### src/rtl/pipe_pkg.sv
// rtl/pipe_pkg.sv - shared types and constants for the pipeline stage register
package pipe_pkg;

  localparam int INSTR_W   = 32;
  localparam int PC_W      = 32;
  localparam int DEF_LANES = 3;
  localparam int DEF_DW    = 32;

  localparam logic [PC_W-1:0] EXC_VECTOR_DEF = 32'hbfc00380;

  typedef enum logic [1:0] {
    ST_EMPTY,
    ST_ONE,
    ST_TWO
  } state_e;

  typedef struct packed {
    logic [INSTR_W-1:0] instr;
    logic [PC_W-1:0]    pc;
    logic [PC_W-1:0]    pc8;
    logic               exc;
  } entry_hdr_t;

  typedef struct packed {
    entry_hdr_t                     hdr;
    logic [DEF_LANES*DEF_DW-1:0]    data;
  } entry_t;

  localparam int HDR_W = $bits(entry_hdr_t);

  function automatic entry_hdr_t bubble_hdr(input logic [PC_W-1:0] vec);
    entry_hdr_t h;
    h.instr = '0;
    h.pc    = vec;
    h.pc8   = '0;
    h.exc   = 1'b1;
    return h;
  endfunction

endpackage

### src/rtl/pipe_stage_slot.sv
// rtl/pipe_stage_slot.sv - one entry register with valid bit, load and clear
module pipe_stage_slot #(
  parameter int W = 8
) (
  input  logic         clk,
  input  logic         reset,
  input  logic         clr,
  input  logic         load,
  input  logic [W-1:0] d,
  output logic         valid,
  output logic [W-1:0] q
);

  // clear wins over load so a discarded slot never retains stale payload
  always_ff @(posedge clk or negedge reset) begin
    if (!reset) begin
      valid <= 1'b0;
      q     <= '0;
    end else if (clr) begin
      valid <= 1'b0;
      q     <= '0;
    end else if (load) begin
      valid <= 1'b1;
      q     <= d;
    end
  end

endmodule

### src/rtl/pipe_stage_reg.sv
// rtl/pipe_stage_reg.sv - valid/ready stage register with skid entry; optional PIPE_STALL_CNT_EN
module pipe_stage_reg
  import pipe_pkg::*;
#(
  parameter int          LANES      = 3,
  parameter int          DW         = 32,
  parameter logic [31:0] EXC_VECTOR = EXC_VECTOR_DEF
) (
  input  logic                clk,
  input  logic                reset,
  input  logic                flush,
  input  logic                req,
  input  logic                in_valid,
  output logic                in_ready,
  input  logic [31:0]         in_instr,
  input  logic [31:0]         in_pc,
  input  logic [31:0]         in_pc8,
  input  logic [LANES*DW-1:0] in_data,
  output logic                out_valid,
  input  logic                out_ready,
  output logic [31:0]         out_instr,
  output logic [31:0]         out_pc,
  output logic [31:0]         out_pc8,
  output logic [LANES*DW-1:0] out_data,
  output logic                out_exc
`ifdef PIPE_STALL_CNT_EN
  ,
  output logic [31:0]         perf_stall_cnt
`endif
);

  localparam int DATA_W = LANES * DW;
  localparam int SW     = HDR_W + DATA_W;

  state_e          state, state_n;
  logic            acc, pop;
  logic            main_valid, skid_valid;
  logic [SW-1:0]   main_q, skid_q, main_d, in_ent, bub_ent;
  logic            main_load, main_clr, skid_load, skid_clr;
  entry_hdr_t      in_hdr, main_hdr;

  assign in_hdr  = '{instr: in_instr, pc: in_pc, pc8: in_pc8, exc: 1'b0};
  assign in_ent  = {in_hdr, in_data};
  assign bub_ent = {bubble_hdr(EXC_VECTOR), {DATA_W{1'b0}}};

  // in_ready comes straight from the skid flop, never from out_ready
  assign in_ready  = !skid_valid;
  assign out_valid = main_valid;
  assign acc       = in_valid & in_ready;
  assign pop       = out_valid & out_ready;

  always_ff @(posedge clk or negedge reset) begin
    if (!reset) state <= ST_EMPTY;
    else        state <= state_n;
  end

  always_comb begin
    state_n = state;
    if (req) begin
      state_n = ST_ONE;
    end else if (flush) begin
      state_n = ST_EMPTY;
    end else begin
      case (state)
        ST_EMPTY: if (acc) state_n = ST_ONE;
        ST_ONE: begin
          if (acc && !pop)      state_n = ST_TWO;
          else if (!acc && pop) state_n = ST_EMPTY;
        end
        ST_TWO:   if (pop) state_n = ST_ONE;
        default:  state_n = ST_EMPTY;
      endcase
    end
  end

  always_comb begin
    main_load = 1'b0;
    main_clr  = 1'b0;
    main_d    = in_ent;
    skid_load = 1'b0;
    skid_clr  = 1'b0;
    if (req) begin
      main_load = 1'b1;
      main_d    = bub_ent;
      skid_clr  = 1'b1;
    end else if (flush) begin
      main_clr  = 1'b1;
      skid_clr  = 1'b1;
    end else begin
      case (state)
        ST_EMPTY: main_load = acc;
        ST_ONE: begin
          if (acc && pop)       main_load = 1'b1;
          else if (acc)         skid_load = 1'b1;
          else if (pop)         main_clr  = 1'b1;
        end
        ST_TWO: begin
          if (pop) begin
            main_load = 1'b1;
            main_d    = skid_q;
            skid_clr  = 1'b1;
          end
        end
        default: begin
          main_clr = 1'b1;
          skid_clr = 1'b1;
        end
      endcase
    end
  end

  pipe_stage_slot #(.W(SW)) u_main (
    .clk   (clk),
    .reset (reset),
    .clr   (main_clr),
    .load  (main_load),
    .d     (main_d),
    .valid (main_valid),
    .q     (main_q)
  );

  pipe_stage_slot #(.W(SW)) u_skid (
    .clk   (clk),
    .reset (reset),
    .clr   (skid_clr),
    .load  (skid_load),
    .d     (in_ent),
    .valid (skid_valid),
    .q     (skid_q)
  );

  assign main_hdr  = entry_hdr_t'(main_q[SW-1 -: HDR_W]);
  assign out_instr = main_hdr.instr;
  assign out_pc    = main_hdr.pc;
  assign out_pc8   = main_hdr.pc8;
  assign out_exc   = main_hdr.exc;
  assign out_data  = main_q[DATA_W-1:0];

`ifdef PIPE_STALL_CNT_EN
  // saturating; only reset clears it so stall history survives flush and req
  always_ff @(posedge clk or negedge reset) begin
    if (!reset)
      perf_stall_cnt <= '0;
    else if (out_valid && !out_ready && perf_stall_cnt != 32'hffffffff)
      perf_stall_cnt <= perf_stall_cnt + 32'd1;
  end
`endif

endmodule

### config.mk
export PLATFORM = asap7
export DESIGN_NAME = pipe_stage_reg
export DESIGN_NICKNAME = d
export VERILOG_FILES = /design/src/rtl/pipe_pkg.sv /design/src/rtl/pipe_stage_slot.sv /design/src/rtl/pipe_stage_reg.sv
export SDC_FILE = /design/constraint.sdc
export NUM_CORES = 1
export LEC_CHECK = 0
export BUFFER_PORTS_ARGS = -buffer_cell BUFx2_ASAP7_75t_R
export CORE_UTILIZATION = 45
export CORNER = TC
export DETAILED_ROUTE_END_ITERATION = 10
export PLACE_DENSITY = 0.7
export SETUP_SLACK_MARGIN = 2.0
export SLEW_MARGIN = 20
export SYNTH_ARGS = -nofsm -noshare
export SYNTH_HDL_FRONTEND = slang
export SYNTH_HIERARCHICAL = 1
export SYNTH_MINIMUM_KEEP_SIZE = 0
export SYNTH_SLANG_ARGS = --single-unit
### constraint.sdc
# times in ps, capacitances in fF
create_clock -name clk -period 480 [get_ports clk]
set_clock_uncertainty 5 [all_clocks]
set_input_delay 24 -clock clk [delete_from_list [all_inputs] [get_ports clk]]
set_output_delay 24 -clock clk [all_outputs]
set_load 2 [all_outputs]
* Word-level counts from Yosys, hierarchy flattened
Cells that the tools add are included.
Operators by class: equal/unequal tests 5, reductions and logical operators 12, multiplexer cells 37, bitwise operators 2
Operators with widths (count):
- $mux 193 | 8
- $mux 1 | 19
- $mux 2 | 6
- $ne 4x4->1 const B | 2
- $pmux 2 s3 | 1
- $ne 5x5->1 const B | 1
- $pmux 1 s2 | 2
- $reduce_bool 2->1 | 2
- $reduce_or 2->1 | 2
- $logic_and 1x1->1 | 3
- $logic_not 1->1 | 3
- $pmux 1 s3 | 1
- $reduce_and 3->1 | 1
- $and 1x1->1 | 2
- $eq 2x1->1 const B | 1
- $eq 2x2->1 const B | 1
- $logic_not 2->1 | 1
Storage, ports and cells: bits in registers 390, word-level logic and storage cells 61, input port bits 198, output and inout bits 195

* Longest topological paths before layout
Gate-level depths: netlist of run 1.
word-level depth 9, gate-level depth with buffers 10

* Cells and area by module
The synthesis of run 1 kept the hierarchy.
Modules (own cells, without submodules):
- pipe_stage_slot | area each 143.059 µm², seq. area each 73.542 µm², cells each 1034, times used 2
- pipe_stage_reg | area each 63.088 µm², seq. area each 0.758 µm², cells each 673, times used 1

* Worst setup path after synthesis of run 1
OpenSTA, ideal clock, no wires.
path kind register to register, start point reg u_skid.valid, end point reg u_main.q[100], required time 456.2 ps, cell stages (with the launch flop) 11, arrival 281.9 ps, path slack 174.3 ps, cell sequence DFFASRHQNx1 -> INVx1 -> INVx1 -> AND3x1 -> AO221x1 -> AO21x1 -> BUFx6f -> BUFx12f -> BUFx6f -> AND2x2 -> OA21x2
Between the ends: word-level cells in the longest chain between the ends 8, elaborated cells on any way between the ends 14
Ends and longest elaborated chain:
- start, declared | RTL line pipe_stage_slot.sv:10 | output logic valid,
- start signal, assigned | RTL line pipe_stage_slot.sv:17 | valid <= 1'b0;
- start signal, assigned | RTL line pipe_stage_slot.sv:20 | valid <= 1'b0;
- start signal, assigned | RTL line pipe_stage_slot.sv:23 | valid <= 1'b1;
- $logic_not 1->1 (*) | RTL line pipe_stage_reg.sv:47 | assign in_ready = !skid_valid;
- via in_ready | RTL line pipe_stage_reg.sv:14 | output logic in_ready,
- $and 1x1->1 (*) | RTL line pipe_stage_reg.sv:49 | assign acc = in_valid & in_ready;
- $logic_and 1x1->1 | RTL line pipe_stage_reg.sv:93 | if (acc && pop) main_load = 1'b1;
- $mux 1 | RTL line pipe_stage_reg.sv:93
- $pmux 1 s3 (*) | RTL line pipe_stage_reg.sv:90 | case (state)
- $mux 1 (*) | RTL line pipe_stage_reg.sv:86 | end else if (flush) begin
- $mux 1 (*) | RTL line pipe_stage_reg.sv:82 | if (req) begin
- via main_load | RTL line pipe_stage_reg.sv:39 | logic main_load, main_clr, skid_load, skid_clr;
- $reduce_bool 2->1 (no line) (*)
- end signal, assigned | RTL line pipe_stage_slot.sv:18 | q <= '0;
- end signal, assigned | RTL line pipe_stage_slot.sv:21 | q <= '0;
- end signal, assigned | RTL line pipe_stage_slot.sv:24 | q <= d;
- end, declared | RTL line pipe_stage_slot.sv:11 | output logic [W-1:0] q
Mark *: on every way through the listed nets, which the timed path passes. The rest lies on a longest branch. A chain may end at the register's enable or synchronous reset.

* Worst setup path after layout of run 1
start point reg u_main.valid, end point reg u_main.q[91]
Between the ends: elaborated cells on any way between the ends 19
RTL lines:
- start, declared | RTL line pipe_stage_slot.sv:10
- start signal, assigned | RTL line pipe_stage_slot.sv:17
- start signal, assigned | RTL line pipe_stage_slot.sv:20
- start signal, assigned | RTL line pipe_stage_slot.sv:23
- $and 1x1->1 | RTL line pipe_stage_reg.sv:50 | assign pop = out_valid & out_ready;
- $mux 193 | RTL line pipe_stage_reg.sv:98 | if (pop) begin
- $mux 193 | RTL line pipe_stage_reg.sv:90
- $mux 193 | RTL line pipe_stage_reg.sv:86
- $mux 193 | RTL line pipe_stage_reg.sv:82
- via main_d[91] | RTL line pipe_stage_reg.sv:38 | logic [SW-1:0] main_q, skid_q, main_d, in_ent, bub_ent;
- $mux 193 | RTL line pipe_stage_slot.sv:22 | end else if (load) begin
- $mux 193 | RTL line pipe_stage_slot.sv:19 | end else if (clr) begin
The timed path passes the listed nets, and every way through them passes these cells. The select of a mux whose other input is x is not followed.

==> results of run 1 <==
-- per-stage QoR --
stage / area (sq um) / setup slack [ps] / hold WS, ps / std cells
2_1_floorplan: 366 / 174 / -2.16 / 3128
3_3_place_gp: 388 / 95.3 / 38.1 / 3634
3_5_place_dp: 388 / 92.0 / 37.4 / 3634
4_1_cts: 437 / 84.6 / 0.0253 / 4227
5_1_grt: 438 / 62.4 / -0.309 / 4237
6_report: 438 / 75.1 / 4.64 / 4237
-- layout make-up --
cell class                 instances  area [sq um]
multi-input combinational       1760           163
clock buffer                      34          8.70
timing repair buffer            1006          76.4
tap                              256          7.46
sequential                       390           148
fill                            4044           328
inverter                         395          17.4
tie                              391          17.1
clock inverter                     5         0.452
-- power by group --
| group | internal [mW] | leakage, nW | total, mW | switching [mW] |
|---|---|---|---|---|
| Sequential | 0.635 | 57.5 | 0.669 | 0.0344 |
| Clock | 0.382 | 13.9 | 0.728 | 0.346 |
| Combinational | 0.243 | 303 | 0.481 | 0.237 |
-- per-layer routing --
| layer | part of all wire (%) | routed length, microns | track usage, % |
|---|---|---|---|
| M2 | 39 | 3100 | 25.5 |
| M3 | 48 | 3880 | 22.0 |
| M4 | 9.3 | 741 | 2.40 |
| M5 | 3.5 | 277 | 2.12 |
| M6 | 0 | 0 | 0 |
| M7 | 0 | 0 | 0 |
-- flip-flops by register name (all words and copies together), names as in the netlist --
signal        count
u_main/valid      1
u_skid/q        193
state             2
u_main/q        193
u_skid/valid      1
-- tightest hold or removal path: stages --
cell,delay [ps]
BUFx2,15
BUFx2,19
BUFx2,19
AND2x2,19
OA21x2,22
-- synth_stat cells --
cell type | n | area [sq um]
AND4x1 | 2 | 0.204
BUFx12f | 6 | 1.57
BUFx4f | 28 | 3.27
AO21x1 | 7 | 0.612
DFFASRHQNx1 | 390 | 148
BUFx2 | 75 | 5.47
INVx2 | 2 | 0.117
TIEHIx1 | 3 | 0.131
NAND2x1 | 1 | 0.0875
AND3x1 | 3 | 0.262
INVx1 | 393 | 17.2
AO221x1 | 2 | 0.292
OA21x2 | 568 | 58.0
OR3x1 | 13 | 1.14
BUFx3 | 18 | 1.57
BUFx6f | 65 | 9.48
AND5x1 | 1 | 0.117
TIELOx1 | 1 | 0.0437
AOI21x1 | 3 | 0.350
NOR2x1 | 386 | 33.8
AND2x2 | 773 | 67.6
OR4x1 | 1 | 0.102
-- logic make-up after synthesis --
family          count (synthesis)  synth area share [%]
compound gates                580                  17.0
buf+inv                       587                  11.1
flops                         390                  42.3
other cells                     4                0.0501
simple gates                 1180                  29.6
-- worst max path at each step --
stage / from / end / slack (ps) / depth (start not counted)
floorplan: u_skid/valid / u_main/q[100] / 174 / 10
global placement: state[1] / u_main/q[164] / 95 / 7
detailed placement: state[1] / u_main/q[141] / 92 / 7
CTS: state[1] / u_main/q[154] / 85 / 7
global route: u_main/valid / u_main/q[60] / 62 / 8
finish: u_main/valid / u_main/q[91] / 75 / 8
-- what timing repair did --
item / 4_1_cts / 5_1_grt
endpoints found under the hold margin: 326 / 10
setup buffers: 0 / 0
hold buffers: 554 / 10
==> results.cfg, run 1 <==
[status]
status = complete, no violations

[floorplan]
die_h_microns = 29.9
row_count = 102
start_util_pct = 45.6
core_region_area_sq_um = 766
die_x_microns = 29.9
io_pins = 393
die_area_sq_um = 891

[critical_path]
cp_top_family = simple AND/OR/NAND/NOR gates
worstPathMaxFanout = 118
r2r_cells = 8
r2r-end = u_main/q[91]
crit_required_ps = 560
worstPathBufferInverterCount = 2
r2r_start = u_main/valid
start_kind = register
crit_path_top_delay_cell = DFFASRHQNx1
crit_type = reg -> reg
slowest_delay_ps = 56
path_cells = INVx1 -> NAND2x1 -> OR4x1 -> BUFx10 -> AND2x2 -> OA21x2 -> AND2x2 -> OA21x2
end_kind = register
reg2reg_slack_ps = 75
cp.arrival_ps = 485

[place]
dpl.hpwl_microns = 4980
port_buffers = 392
finalWeightedCongestion = 0.536

[global_route]
grt_pass1_wl_microns = 12600
grt_overflow = 0
grt_max_degree = 119
grt_pass1_vias = 24300
track_usage_pct = 10.6

[cts]
clock_path_buffers = 3
cts_buffers = 23
cts_tree = done
insertion_delay_ps = 94
cts.sinks = 390
path_clk_slew_ps = 17
cts_root_buffer = BUFx8
htree_levels = 1

[cells_and_area]
insertedDiodeCount = 0
final_core_util_pct = 57.2
nets = 4165
final_cell_mix = BUFx2 (957), AND2x2 (773), OA21x2 (568)
drive_gt1_share_pct = 60.1
final_common_cell = BUFx2
syn_to_final_growth_pct = 25.4

[logic_synthesis]
synth_area_per_cell_sq_um = 0.127
synth.distinct_cells = 22
synthCells = 2741
ys_seq_area_share_pct = 42.3
yosys_warnings = 34
netlist_area_sq_um = 349
ys_ff_latch = 390

[drt]
drc_errors = 0
via_per_inst = 6.18
vias = 26200
detail-route-antenna-nets = 0
first_iter_violations = 441
wl_microns = 8000
wl_per_cell_microns = 1.89
first_pass_iters = 4

[sta]
max_freq_mhz = 2470
rsz0062_at_grt = no
period_share_pct = 84.4
fin_tns_setup_ps = 0
slew_viol_final = 0
period_minus_slack_ps = 405
finalSetupViolations = 0
relSlewSlack_pct = 17.0
tightest_slew_ps = 266
hold_viol = 0

[run]
cap_violations = 0

[min_path]
hold_path_depth = 5
min_to = u_skid/q[1]
hold_path.class = in -> reg
hold_path.startpoint = in_data[1]

[pwr]
finalPower_mw = 1.88
power.leakage_nw = 374
power_density_nw_per_um2 = 4290
vdd_drop_max_v = 0.00256
Power figures use the tool's default switching activity.
==> run 2, diff against run 1 <==
Settings changed: PLACE_DENSITY 0.7 to 0.72.
Clock period 480 ps to 342 ps, I/O delays scaled along.
==> run 2 against run 1 <==
Compared with the run above: worst hold slack better by 0.61 ps; largest power group unchanged; clock power up 43%; final cell count is 2.2% higher; combinational power rose by 48%.
==> results.cfg, run 2 (synthesis results as in run 1) <==
[cells_and_area]
final_core_util_pct = 58.8
syn_to_final_growth_pct = 29.0
nets = 4259
final_cell_mix = BUFx2 (1000), AND2x2 (773), OA21x2 (568)
final_common_cell = BUFx2
insertedDiodeCount = 0
largestRegisters = u_main/q: 193 flops, u_skid/q: 193 flops, state: 2 flops
drive_gt1_share_pct = 61.1

[cts]
path_clk_slew_ps = 17
cts_buffers = 23
insertion_delay_ps = 98
cts_root_buffer = BUFx8
cts_tree = done
cts.sinks = 390
htree_levels = 1
clock_path_buffers = 3

[pwr]
comb_power_share_pct = 26.5
swShare_pct = 32.5
power_density_nw_per_um2 = 5970
power_switching_mw = 0.876
clkPwrFrac_pct = 38.6
p_int_mw = 1.81
power.leakage_nw = 397
p_seq_share_pct = 34.9
vdd_drop_max_v = 0.00478
finalPower_mw = 2.69

[critical_path]
crit_required_ps = 409
crit_type = reg -> reg
cp.arrival_ps = 406
worstPathMaxFanout = 20
worstPathBufferInverterCount = 3
end_kind = register
crit_path_top_delay_cell = DFFASRHQNx1
start_kind = register
path_cells = INVx1 -> AND4x1 -> AO221x1 -> AO21x2 -> BUFx12f -> BUFx24 -> AND2x2 -> OA21x2
slowest_delay_ps = 72
cp_top_family = buffers and inverters

[status]
status = complete, no violations

[drt]
wl_per_cell_microns = 1.89
vias = 26900
first_iter_violations = 396
detail-route-antenna-nets = 0
wl_microns = 8210
drc_errors = 0
via_per_inst = 6.20
first_pass_iters = 4

[place]
place_ws_ps = 13.7
port_buffers = 392
dpl.hpwl_microns = 5290
finalWeightedCongestion = 0.543

[floorplan]
die_area_sq_um = 891
die_x_microns = 29.9
row_count = 102
start_util_pct = 45.6
io_pins = 393
die_h_microns = 29.9
core_region_area_sq_um = 766

[global_route]
grt_max_degree = 110
grt_pass1_wl_microns = 12800
grt_pass1_vias = 24600
grt_overflow = 0
track_usage_pct = 10.8

[sta]
hold_viol = 0
fin_tns_setup_ps = 0
slew_viol_final = 0
finalSetupViolations = 0
period_minus_slack_ps = 340
rsz0062_at_grt = yes
setup_ws_ps = 2.23
period_share_pct = 99.3
max_freq_mhz = 2940
relSlewSlack_pct = 54.4
tightest_slew_ps = 146

[run]
cap_violations = 0

[min_path]
hold_path.class = in -> reg
## run 2: repair_timing
action | in CTS | in global routing
endpoints found under the hold margin | 664 | 6
hold buffers | 607 | 1
setup buffers | 0 | 1
setup endpoints to repair | 0 | 231
## run 2: worst paths after layout
path | cells after the start | slack (ps) | from | end
max | 8 | 2 | state[1] | u_main/q[76]
min | 5 | 5 | out_ready | state[0]
max reg2reg | 8 | 2 | state[1] | u_main/q[76]
min reg2reg | 2 | 70 | u_skid/valid | u_skid/valid
max in group asynchronous | 8 | 159 | reset | state[0]
min in group asynchronous | 6 | 20 | reset | u_skid/q[132]
## run 2: worst register-to-register path, stage delays in order (launching register included)
cell,delay (ps)
DFFASRHQNx1,72
INVx1,22
AND4x1,37
AO221x1,23
AO21x2,28
BUFx12f,24
BUFx24,67
AND2x2,21
OA21x2,20
## run 2: cell type report
cell class | count | area (sq um)
clock inverter | 5 | 0.394
timing repair buffer | 1100 | 88.6
sequential | 390 | 148
inverter | 395 | 17.5
tie | 391 | 17.1
fill | 3874 | 315
multi-input combinational | 1760 | 163
tap | 256 | 7.46
clock buffer | 35 | 9.01
## run 2: power by group through the flow
stage	registers [mW]	clock network (mW)	logic, mW
2_1_floorplan	0.950	0	0.439
3_3_place_gp	0.959	0	0.596
3_5_place_dp	0.958	0	0.598
4_1_cts	0.939	1.05	0.695
5_1_grt	0.941	1.08	0.748
6_report	0.939	1.04	0.714
## run 2: per-layer routing
metal  track usage (%)  routed length [microns]
M7                   0                        0
M6                   0                        0
M5                2.41                      296
M4                1.81                      706
M3                22.9                     4130
M2                25.5                     3080
## run 2: stage by stage
stage	cells	hold slack (ps)	area, sq um
final	4332	5.25	450
after detailed placement	3675	24.5	393
after floorplan	3128	-9.06	366
after global placement	3675	24.9	393
after global routing	4332	1.05	450
after CTS	4322	0.332	447
